<file path="config.mk">
export PLATFORM = asap7
export DESIGN_NAME = sopc_run_ctrl
export DESIGN_NICKNAME = d
export VERILOG_FILES = /design/src/rtl/sopc_run_ctrl.sv
export SDC_FILE = /design/constraint.sdc
export NUM_CORES = 1
export LEC_CHECK = 0
export ABC_CLOCK_PERIOD_IN_PS = 340
export BUFFER_PORTS_ARGS = -buffer_cell BUFx2_ASAP7_75t_R
export CAP_MARGIN = 20
export CELL_PAD_IN_SITES_DETAIL_PLACEMENT = 1
export CELL_PAD_IN_SITES_GLOBAL_PLACEMENT = 2
export CORE_MARGIN = 0.75
export CORE_UTILIZATION = 32
export CORNER = TC
export DETAILED_ROUTE_END_ITERATION = 12
export HOLD_SLACK_MARGIN = 15.0
export PLACE_DENSITY_LB_ADDON = 0.1
export SKIP_LAST_GASP = 1
export SLEW_MARGIN = 10
export SYNTH_ARGS = -nofsm -noshare
export SYNTH_HDL_FRONTEND = slang
export SYNTH_SLANG_ARGS = --single-unit
</file>
<file path="constraint.sdc">
# times in ps, capacitances in fF
create_clock -name clk -period 340 [get_ports clk]
set_clock_uncertainty 20 [all_clocks]
set_input_delay 68 -clock clk [delete_from_list [all_inputs] [get_ports clk]]
set_output_delay 68 -clock clk [all_outputs]
set_load 0.5 [all_outputs]
</file>
<file path="src/rtl/sopc_run_ctrl.sv">
// Run controller for a small SoC core: staggered per-domain reset release,
// a bounded run window, then a frozen DONE state until a restart is requested.
module sopc_run_ctrl #(
  parameter int N_RST      = 2,
  parameter int RST_CYCLES = 10,
  parameter int STAGGER    = 1,
  parameter int RUN_CYCLES = 500,
  parameter int CNT_W      = 32
) (
  input  logic             clk,
  input  logic             rst_n,
  input  logic             start,
  input  logic             halt_i,
  output logic [N_RST-1:0] core_rst_n_o,
  output logic             running_o,
  output logic             done_o,
  output logic             timeout_o,
  output logic [CNT_W-1:0] cycle_cnt_o,
  output logic [1:0]       state_o
);

  // Last hold count: the cycle that releases the final domain.
  localparam int HMAX = RST_CYCLES - 1 + (N_RST - 1) * STAGGER;
  localparam int HW   = (HMAX < 1) ? 1 : $clog2(HMAX + 1);
  localparam logic [CNT_W-1:0] RUN_LAST = CNT_W'(RUN_CYCLES - 1);

  typedef enum logic [1:0] {
    S_HOLD = 2'd0,
    S_RUN  = 2'd1,
    S_DONE = 2'd2
  } state_t;

  state_t           state_q, state_d;
  logic [HW-1:0]    h_q, h_d;
  logic [N_RST-1:0] core_rst_n_q, core_rst_n_d;
  logic             running_q, running_d;
  logic             done_q, done_d;
  logic             timeout_q, timeout_d;
  logic [CNT_W-1:0] cnt_q, cnt_d;

  always_comb begin
    state_d      = state_q;
    h_d          = h_q;
    core_rst_n_d = core_rst_n_q;
    running_d    = running_q;
    done_d       = done_q;
    timeout_d    = timeout_q;
    cnt_d        = cnt_q;

    if (start) begin
      // Restart outranks halt and timeout in every state.
      state_d      = S_HOLD;
      h_d          = '0;
      core_rst_n_d = '0;
      running_d    = 1'b0;
      done_d       = 1'b0;
      timeout_d    = 1'b0;
      cnt_d        = '0;
    end else begin
      case (state_q)
        S_HOLD: begin
          h_d = h_q + HW'(1);
          for (int k = 0; k < N_RST; k++) begin
            if (int'(h_q) == RST_CYCLES - 1 + k * STAGGER) core_rst_n_d[k] = 1'b1;
          end
          if (int'(h_q) >= HMAX) begin
            state_d   = S_RUN;
            running_d = 1'b1;
            h_d       = '0;
          end
        end
        S_RUN: begin
          cnt_d = cnt_q + CNT_W'(1);
          if (halt_i) begin
            state_d      = S_DONE;
            running_d    = 1'b0;
            done_d       = 1'b1;
            timeout_d    = 1'b0;
            core_rst_n_d = '0;
          end else if ((RUN_CYCLES != 0) && (cnt_q == RUN_LAST)) begin
            state_d      = S_DONE;
            running_d    = 1'b0;
            done_d       = 1'b1;
            timeout_d    = 1'b1;
            core_rst_n_d = '0;
          end
        end
        S_DONE: begin
          core_rst_n_d = '0;
        end
        default: begin
          state_d      = S_HOLD;
          h_d          = '0;
          core_rst_n_d = '0;
          running_d    = 1'b0;
          done_d       = 1'b0;
          timeout_d    = 1'b0;
          cnt_d        = '0;
        end
      endcase
    end
  end

  always_ff @(posedge clk) begin
    if (!rst_n) begin
      state_q      <= S_HOLD;
      h_q          <= '0;
      core_rst_n_q <= '0;
      running_q    <= 1'b0;
      done_q       <= 1'b0;
      timeout_q    <= 1'b0;
      cnt_q        <= '0;
    end else begin
      state_q      <= state_d;
      h_q          <= h_d;
      core_rst_n_q <= core_rst_n_d;
      running_q    <= running_d;
      done_q       <= done_d;
      timeout_q    <= timeout_d;
      cnt_q        <= cnt_d;
    end
  end

  assign core_rst_n_o = core_rst_n_q;
  assign running_o    = running_q;
  assign done_o       = done_q;
  assign timeout_o    = timeout_q;
  assign cycle_cnt_o  = cnt_q;
  assign state_o      = state_q;

endmodule

</file>
==> results of run 1 <==
==> Yosys cell counts (all sizes together) <==
cell type  number
BUF            10
AO32            3
OR4             9
OA21            6
XOR2            1
OAI21          11
AOI221          1
XNOR2           4
NAND2          16
AND2           11
OR3            17
OA211           7
AO22            1
DFFHQN         42
AO21            7
NAND3           1
AND3           20
NOR2            6
AOI211          2
NOR3            1
INV            46
OR5             4
OR2             9
AOI21           5
AND4            6
==> power by group through the flow <==
| stage | registers [uW] | logic, uW | clock network [uW] |
|---|---|---|---|
| after floorplan | 152 | 4.46 | 0 |
| after global placement | 153 | 5.38 | 0 |
| after detailed placement | 153 | 5.43 | 0 |
| after CTS | 146 | 5.41 | 81.4 |
| after global routing | 146 | 5.78 | 85.2 |
| final | 146 | 5.34 | 79.7 |
==> cells by family (layout without fill, tap and decap cells) <==
kind of cell | count (synthesis) | count (layout) | share of synthesized area, %
xor+xnor | 5 | 5 | 2.66
compound gates | 43 | 43 | 16.4
simple gates | 100 | 100 | 30.6
flops | 42 | 42 | 40.6
buf+inv | 56 | 115 | 9.80
==> worst paths after layout <==
| path | slack, ps | depth (start not counted) | end |
|---|---|---|---|
| max | 11 | 5 | cycle_cnt_o[22]$_SDFFE_PP0N_ |
| min | 32 | 1 | done_o$_SDFFE_PP0P_ |
| max reg2reg | 11 | 5 | cycle_cnt_o[22]$_SDFFE_PP0N_ |
| min reg2reg | 32 | 1 | done_o$_SDFFE_PP0P_ |
==> flip-flops by register name, indices dropped and copies added, names as in the netlist <==
name          count
core_rst_n_o      2
cycle_cnt_o      32
done_o            1
h_q               4
running_o         1
state_o           1
timeout_o         1
==> through the flow <==
step | utilization [%] | worst slack (ps) | instances | instance area [sq um] | hold slack [ps]
CTS | 40.2 | 4.03 | 375 | 36.7 | 33.1
finish | 40.2 | 11.0 | 375 | 36.7 | 32.2
global placement | 39.4 | 10.3 | 367 | 36.0 | 34.1
detailed placement | 39.4 | 6.31 | 367 | 36.0 | 33.8
floorplan | - | 5.60 | 246 | 30.2 | 31.9
global route | 40.2 | 2.17 | 375 | 36.7 | 35.7
==> worst max-delay path: stages, from the launching register on <==
cell and delay [ps]:
DFFHQNx1 65, OR4x1 54, OR4x2 64, OR3x2 51, OR3x1 37, OA211x2 37
==> layout by cell type, fill, tap and decap left out, drive strengths merged, types with 3 or more instances in the layout <==
| cell type | count |
|---|---|
| AND2 | 11 |
| AO21 | 7 |
| AO32 | 3 |
| INV | 46 |
| BUF | 69 |
| OA21 | 6 |
| OR5 | 4 |
| DFFHQN | 42 |
| OR3 | 17 |
| AOI21 | 5 |
| XNOR2 | 4 |
| AND3 | 20 |
| NAND2 | 16 |
| OR2 | 9 |
| OA211 | 7 |
| OAI21 | 11 |
| OR4 | 9 |
| AND4 | 6 |
| NOR2 | 6 |
==> final cells by class <==
cell class,count,area [sq um]
Inverter,46,2.01
Sequential cell,42,12.2
Multi-Input combinational cell,148,15.0
Clock buffer,8,0.714
Fill cell,609,54.6
Tap cell,70,2.04
Timing Repair Buffer,61,4.72
==> per-layer routing <==
| layer | vias to the layer above | routed length, um | track usage, % |
|---|---|---|---|
| M5 | 0 | 20 | 2.18 |
| M4 | 27 | 40 | 2.04 |
| M3 | 84 | 282 | 12.0 |
| M1 | 939 | - | - |
| M6 | 0 | 0 | 0 |
| M2 | 1249 | 296 | 16.1 |
| M7 | - | 0 | 0 |
==> flow_metrics.tcl, run 1 <==
set metrics [dict create \
    relSlewSlack_pct 65.6 \
    worstPathRequired_ps 376 \
    rsz0062_at_grt "false" \
    clkLatencyLatePin_ps 55 \
    dr.pass1.iters 2 \
    ctsHoldBuffers 0 \
    place_congestion 0.515 \
    port_buffers 42 \
    viasPerCell 6.13 \
    drt_first_iter_violations 47 \
    ir_drop_mv 1.62 \
    startpoint_type "flip-flop" \
    layout-drive-gt1-share_pct 35.7 \
    tns_ps 0 \
    cts_max_path_buffers 2 \
    power.leakage_uw 0.0375 \
    min_period_ps 329 \
    setup.worst_path.start "cycle_cnt_o[5]$_SDFFE_PP0N_" \
    reg2reg_from "cycle_cnt_o[5]$_SDFFE_PP0N_" \
    grt_pass1_wl_mm 1.06 \
    intPower_uw 178 \
    worst_pin_slew_ps 110 \
    post-route-drc-count 0 \
    status "completed" \
    num_rows 35 \
    pwr_density_cell_nw_per_um2 6280 \
    nets 308 \
    synth_top_cell_by_area "DFFHQNx1" \
    syn_nets 250 \
    clock_sinks 42 \
    cts.repair.resized 0 \
    swShare_pct 23.0 \
    fmax_ghz 3.04 \
    hold_viol_final 0 \
    cp_max_fo 8 \
    power.total_uw 231 \
    synth_seq_cells 42 \
    grt.overflow.total 0 \
    wl_per_cell_um 1.71 \
    grt_max_degree 26 \
    netlist_area_sq_um 30.2 \
    power.switching_uw 53.0 \
    area_delta_synth_final_pct 21.7 \
    grt_usage_pct 6.58 \
    syn_area_per_cell_sq_um 0.123 \
    p_seq_share_pct 63.1 \
    die_w_um 11.2 \
    antenna_left 0 \
    core_sq_um 91.3 \
    cp.arrival_ps 365 \
    cts_setup_buffers 0 \
    yosysSeqAreaShare_pct 40.6 \
    start_util_pct 33.1 \
    pin_count 43 \
    synth_cell_types 27 \
    synth_warnings 1 \
    num_vias 2299 \
    clkPwrFrac_pct 34.5 \
    place_hpwl_um 475 \
    grt_pass1_vias 2301 \
    clkTransAtPathRegs_ps 40 \
    htree_levels 2 \
    antenna-diode-count 0 \
    cts_tree "done" \
    cap_violations 0 \
    hold_class "reg2reg" \
    slew_viol_final 0 \
    worstSetupEndpointType "flip-flop" \
    min_from "done_o$_SDFFE_PP0P_" \
    critPathKind "reg2reg" \
    synth_top_area_share_pct 40.6 \
    die_h_um 11.2 \
    post-route-period-util_pct 96.8 \
    cts_buffers 5 \
    root_buffer "BUFx2" \
    wirelength_um 640 \
    dieArea_sq_um 126 \
    power_frac_comb_pct 2.3 \
    synth_area_leaders "DFFHQNx1 41%, INVx1 6.7%, AND3x1 5.8%, NAND2x1 4.6%, OR3x1 4.6%" \
    syn_inst 246 \
    final-setup-viol-count 0 \
]
Note: power is estimated with default switching activity, not from simulation.
==> run 2: changes to the inputs <==
Settings changed: CELL_PAD_IN_SITES_DETAIL_PLACEMENT 1 to 0, CELL_PAD_IN_SITES_GLOBAL_PLACEMENT 2 to 1, CORE_UTILIZATION 32 to 39.
==> flow_metrics.tcl, run 2 (synthesis gave the netlist of run 1 again) <==
set metrics [dict create \
    rrSetupSlack_ps 12 \
    power.leakage_uw 0.0378 \
    drt_first_iter_violations 49 \
    area_delta_synth_final_pct 21.5 \
    worstSetupEndpointType "flip-flop" \
    hold_class "reg2reg" \
    grt_usage_pct 6.81 \
    pwr_density_cell_nw_per_um2 6590 \
    root_buffer "BUFx2" \
    fmax_ghz 3.05 \
    ir_drop_mv 1.71 \
    pin_count 43 \
    final_cell_mix "47 x BUFx2, 46 x INVx1, 42 x DFFHQNx1, 20 x AND3x1, 19 x BUFx3" \
    num_rows 32 \
    reg2reg_depth 5 \
    antenna_left 0 \
    holdPathEnd "done_o$_SDFFE_PP0P_" \
    htree_levels 2 \
    cts_tree "done" \
    r2r-end "cycle_cnt_o[22]$_SDFFE_PP0N_" \
    cp.arrival_ps 364 \
    min_from "done_o$_SDFFE_PP0P_" \
    cp_top_family "simple AND/OR/NAND/NOR gates" \
    wirelength_um 578 \
    crit_path_top_delay_cell "DFFHQNx1" \
    dr.pass1.iters 2 \
    status "completed" \
    clkLatencyLatePin_ps 56 \
    cts_buffers 5 \
    m2Wirelength_um 265 \
    rsz0062_at_grt "false" \
    port_buffers 42 \
    layout-drive-gt1-share_pct 35.7 \
    die_w_um 10.3 \
    viasPerCell 6.07 \
    path_depth 5 \
    relSlewSlack_pct 66.5 \
    wl_per_cell_um 1.57 \
    hold_viol_final 0 \
    post-route-drc-count 0 \
    grt_pass1_wl_um 951 \
    cp_max_fo 7 \
    place_area_sq_um 35.8 \
    layout_setup_ws_ps 11.9 \
    post-route-period-util_pct 96.5 \
    nets 308 \
    worstPathRequired_ps 376 \
    worstPathCellList "OR4x1 -> OR4x2 -> OR3x2 -> OR3x1 -> OA211x2" \
    clock_sinks 42 \
    grt_pass1_vias 2122 \
    clkTransAtPathRegs_ps 42 \
    whs_path_depth 1 \
    layout_commonest_cell "BUFx2" \
    startpoint_type "flip-flop" \
    cpPeakStageDelay_ps 65 \
    antenna-diode-count 0 \
    dieArea_sq_um 106 \
    start_util_pct 39.9 \
    final-setup-viol-count 0 \
    worst_hold_slack_ps 32.0 \
    post-place-ws_ps 13.7 \
    cts_setup_buffers 0 \
    reg2reg_from "cycle_cnt_o[5]$_SDFFE_PP0N_" \
    largest_reg_flops 32 \
    grt_max_degree 26 \
    place_congestion 0.525 \
    place_hpwl_um 424 \
    critPathKind "reg2reg" \
    cts_max_path_buffers 2 \
    crit_buf_inv 0 \
    core_sq_um 75.6 \
    design_area_sq_um 36.7 \
    cap_violations 0 \
    worst_pin_slew_ps 107 \
    min_period_ps 328 \
    num_vias 2240 \
    top_layer "M5" \
    tns_ps 0 \
    die_h_um 10.3 \
    slew_viol_final 0 \
    dr_wl_m3_um 265 \
    wl_m4_um 33 \
    grt.overflow.total 0 \
]
run 2: cell types whose count changed in the layout (fill, tap and decap cells not counted):
cell / previous run / this run
BUFx4f: 3 / 0
BUFx10: 0 / 2
INVx3: 0 / 1
run 2: final cells by class:
type / count / area, sq um
well taps: 64 / 1.87
multi-input cells: 148 / 15.0
flip-flops and latches: 42 / 12.2
inverters: 46 / 2.01
repair buffers: 61 / 4.72
fillers: 431 / 38.9
clock buffers: 7 / 0.773
clock inverters: 1 / 0.0729
run 2: metrics by stage:
step	total power (uW)	utilization (%)	instances
after global placement	158	47.4	361
after CTS	243	48.5	369
after floorplan	157	-	246
final	242	48.6	369
after detailed placement	158	47.4	361
after global routing	248	48.6	369
run 2: worst max-delay path by stage:
stage | startpoint | end
floorplan | running_o$_SDFFE_PP0P_ | cycle_cnt_o[22]$_SDFFE_PP0N_
global placement | cycle_cnt_o[5]$_SDFFE_PP0N_ | cycle_cnt_o[22]$_SDFFE_PP0N_
detailed placement | cycle_cnt_o[5]$_SDFFE_PP0N_ | cycle_cnt_o[22]$_SDFFE_PP0N_
CTS | cycle_cnt_o[5]$_SDFFE_PP0N_ | cycle_cnt_o[22]$_SDFFE_PP0N_
global route | cycle_cnt_o[5]$_SDFFE_PP0N_ | cycle_cnt_o[22]$_SDFFE_PP0N_
finish | cycle_cnt_o[5]$_SDFFE_PP0N_ | cycle_cnt_o[22]$_SDFFE_PP0N_
run 2: worst reg2reg max path: stages, from the launching register on:
cell,delay [ps]
DFFHQNx1,65
OR4x1,55
OR4x2,62
OR3x2,50
OR3x1,37
OA211x2,37
run 2: where the power goes:
part	total (uW)	internal, uW	leakage (uW)	switching, uW
Sequential	146	145	0.00919	0.616
Clock	91.1	40.8	0.00103	50.3
Combinational	5.28	1.69	0.0275	3.56
run 2: what timing repair did:
action / CTS / global route
setup endpoints to repair: 0 / 1
gates resized for setup: 0 / 1
hold buffers: 0 / 0
run 2: routing by layer:
metal	GRT usage [%]	vias up
M5	1.88	0
M2	16.9	1195
M4	2.32	29
M7	0	-
M3	12.2	77
M1	-	939
M6	0	0
==> run 3: changes to the inputs <==
Settings changed: REMOVE_ABC_BUFFERS set to 1.
==> flow_metrics.tcl, run 3 (synthesis gave the netlist of run 1 again) <==
set metrics [dict create \
    status "completed" \
    layout-drive-gt1-share_pct 35.5 \
    clock_sinks 42 \
    rsz0062_at_grt "false" \
    post-route-period-util_pct 98.3 \
    final_cell_mix "47 x BUFx2, 46 x INVx1, 42 x DFFHQNx1, 20 x AND3x1, 18 x BUFx3" \
    place_area_sq_um 35.8 \
    final-setup-viol-count 0 \
    viasPerCell 6.15 \
    place_congestion 0.558 \
    worstSetupEndpointType "flip-flop" \
    start_util_pct 39.9 \
    critPathKind "reg2reg" \
    ir_drop_mv 1.98 \
    startpoint_type "flip-flop" \
    grt_pass1_vias 2136 \
    design_area_sq_um 36.4 \
    fillCellCount 455 \
    worst_hold_slack_ps 33.3 \
    swShare_pct 23.6 \
    grt_max_degree 26 \
    worstSetupEndpoint "cycle_cnt_o[22]$_SDFFE_PP0N_" \
    wl_m4_um 36 \
    largest_reg_flops 32 \
    worst_pin_slew_ps 109 \
    ctsHoldBuffers 0 \
    hold_viol_final 0 \
    core_sq_um 75.6 \
    clkLatencyLatePin_ps 55 \
    min_period_ps 334 \
    grt.overflow.total 0 \
    dr.pass1.iters 5 \
    cts_buffers 5 \
    final_cells 368 \
    p_seq_share_pct 65.6 \
    die_w_um 10.3 \
    pwr_density_cell_nw_per_um2 6100 \
    r2r-end "cycle_cnt_o[22]$_SDFFE_PP0N_" \
    die_h_um 10.3 \
    top_layer "M5" \
    grt_pass1_wl_um 946 \
    power.leakage_uw 0.0372 \
    cp.arrival_ps 368 \
    slew_viol_final 0 \
    antenna-diode-count 0 \
    nets 307 \
    post-route-drc-count 0 \
    htree_levels 2 \
    wirelength_um 573 \
    num_rows 32 \
    reg2reg_from "cycle_cnt_o[5]$_SDFFE_PP0N_" \
    reg2reg_depth 5 \
    pin_count 43 \
    fmax_ghz 2.99 \
    layout_setup_ws_ps 5.71 \
    dr_wl_m3_um 254 \
    clkPwrFrac_pct 32.0 \
    m2Wirelength_um 263 \
    cap_violations 0 \
    final_util_pct 48.1 \
    worstPathRequired_ps 374 \
    power.switching_uw 52.4 \
    num_vias 2265 \
    layout_commonest_cell "BUFx2" \
    hold_class "reg2reg" \
    power_frac_comb_pct 2.4 \
    rrSetupSlack_ps 6 \
    drt_first_iter_violations 50 \
    wl_per_cell_um 1.56 \
    post-place-cells 360 \
    antenna_left 0 \
    area_delta_synth_final_pct 20.5 \
    cts_max_path_buffers 2 \
    place_hpwl_um 432 \
    setup.worst_path.start "cycle_cnt_o[5]$_SDFFE_PP0N_" \
    clkTransAtPathRegs_ps 40 \
    final-seq-area_sq_um 12.2 \
    cp_max_fo 8 \
    port_buffers 42 \
    root_buffer "BUFx2" \
    cts_tree "done" \
    multi_input_area_sq_um 15.0 \
    grt_usage_pct 6.78 \
    post-place-ws_ps 9.47 \
    dieArea_sq_um 106 \
    relSlewSlack_pct 65.8 \
    intPower_uw 170 \
]
==> run 3: cell count changes in the layout (fill, tap and decap cells not counted), sizes merged <==
cell / previous run / this run
INV: 47 / 48
BUF: 68 / 66
==> run 3: critical path, cell delays in order, from the launching register on <==
cell and delay [ps]:
DFFHQNx1 65, OR4x1 54, OR4x2 65, OR3x2 51, OR3x1 37, OA211x2 37
==> run 3: power by group through the flow <==
| stage | registers, uW | logic, uW | clock network [uW] |
|---|---|---|---|
| floorplan | 152 | 3.90 | 0 |
| global placement | 152 | 5.28 | 0 |
| detailed placement | 152 | 5.25 | 0 |
| CTS | 146 | 5.27 | 73.4 |
| global route | 146 | 5.56 | 77.5 |
| finish | 146 | 5.24 | 71.1 |
==> run 3: what timing repair did <==
| item | in CTS | in global routing |
|---|---|---|
| setup buffers | 0 | 0 |
| hold endpoints to repair | 0 | 0 |
| resized for setup | 0 | 1 |
| setup endpoints to repair | 0 | 2 |
==> run 3: final cells by class <==
| type | instances | area share [%] |
|---|---|---|
| multi-input combinational | 148 | 41.2 |
| clock inverter | 2 | 0.401 |
| timing repair buffer | 60 | 12.7 |
| sequential | 42 | 33.7 |
| tap | 64 | 5.13 |
| clock buffer | 6 | 1.32 |
| inverter | 46 | 5.53 |
==> run 3: metrics by stage <==
step | power [uW] | TNS [ps]
floorplan | 156 | -292
global placement | 158 | 0
CTS | 224 | 0
global route | 229 | 0
finish | 222 | 0
detailed placement | 158 | 0
==> run 3: worst min-delay path by stage <==
stage	start	end	slack, ps	cells past startpoint
2_1_floorplan	done_o$_SDFFE_PP0P_	done_o$_SDFFE_PP0P_	32	1
6_report	done_o$_SDFFE_PP0P_	done_o$_SDFFE_PP0P_	33	1
3_3_place_gp	done_o$_SDFFE_PP0P_	done_o$_SDFFE_PP0P_	34	1
3_5_place_dp	done_o$_SDFFE_PP0P_	done_o$_SDFFE_PP0P_	34	1
5_1_grt	done_o$_SDFFE_PP0P_	done_o$_SDFFE_PP0P_	34	1
4_1_cts	done_o$_SDFFE_PP0P_	done_o$_SDFFE_PP0P_	33	1
==> run 3: metal layers <==
layer | vias to the layer above | GRT usage (%)
M6 | 0 | 0
M1 | 937 | -
M7 | - | 0
M4 | 25 | 2.32
M5 | 0 | 2.07
M2 | 1198 | 16.7
M3 | 105 | 12.0
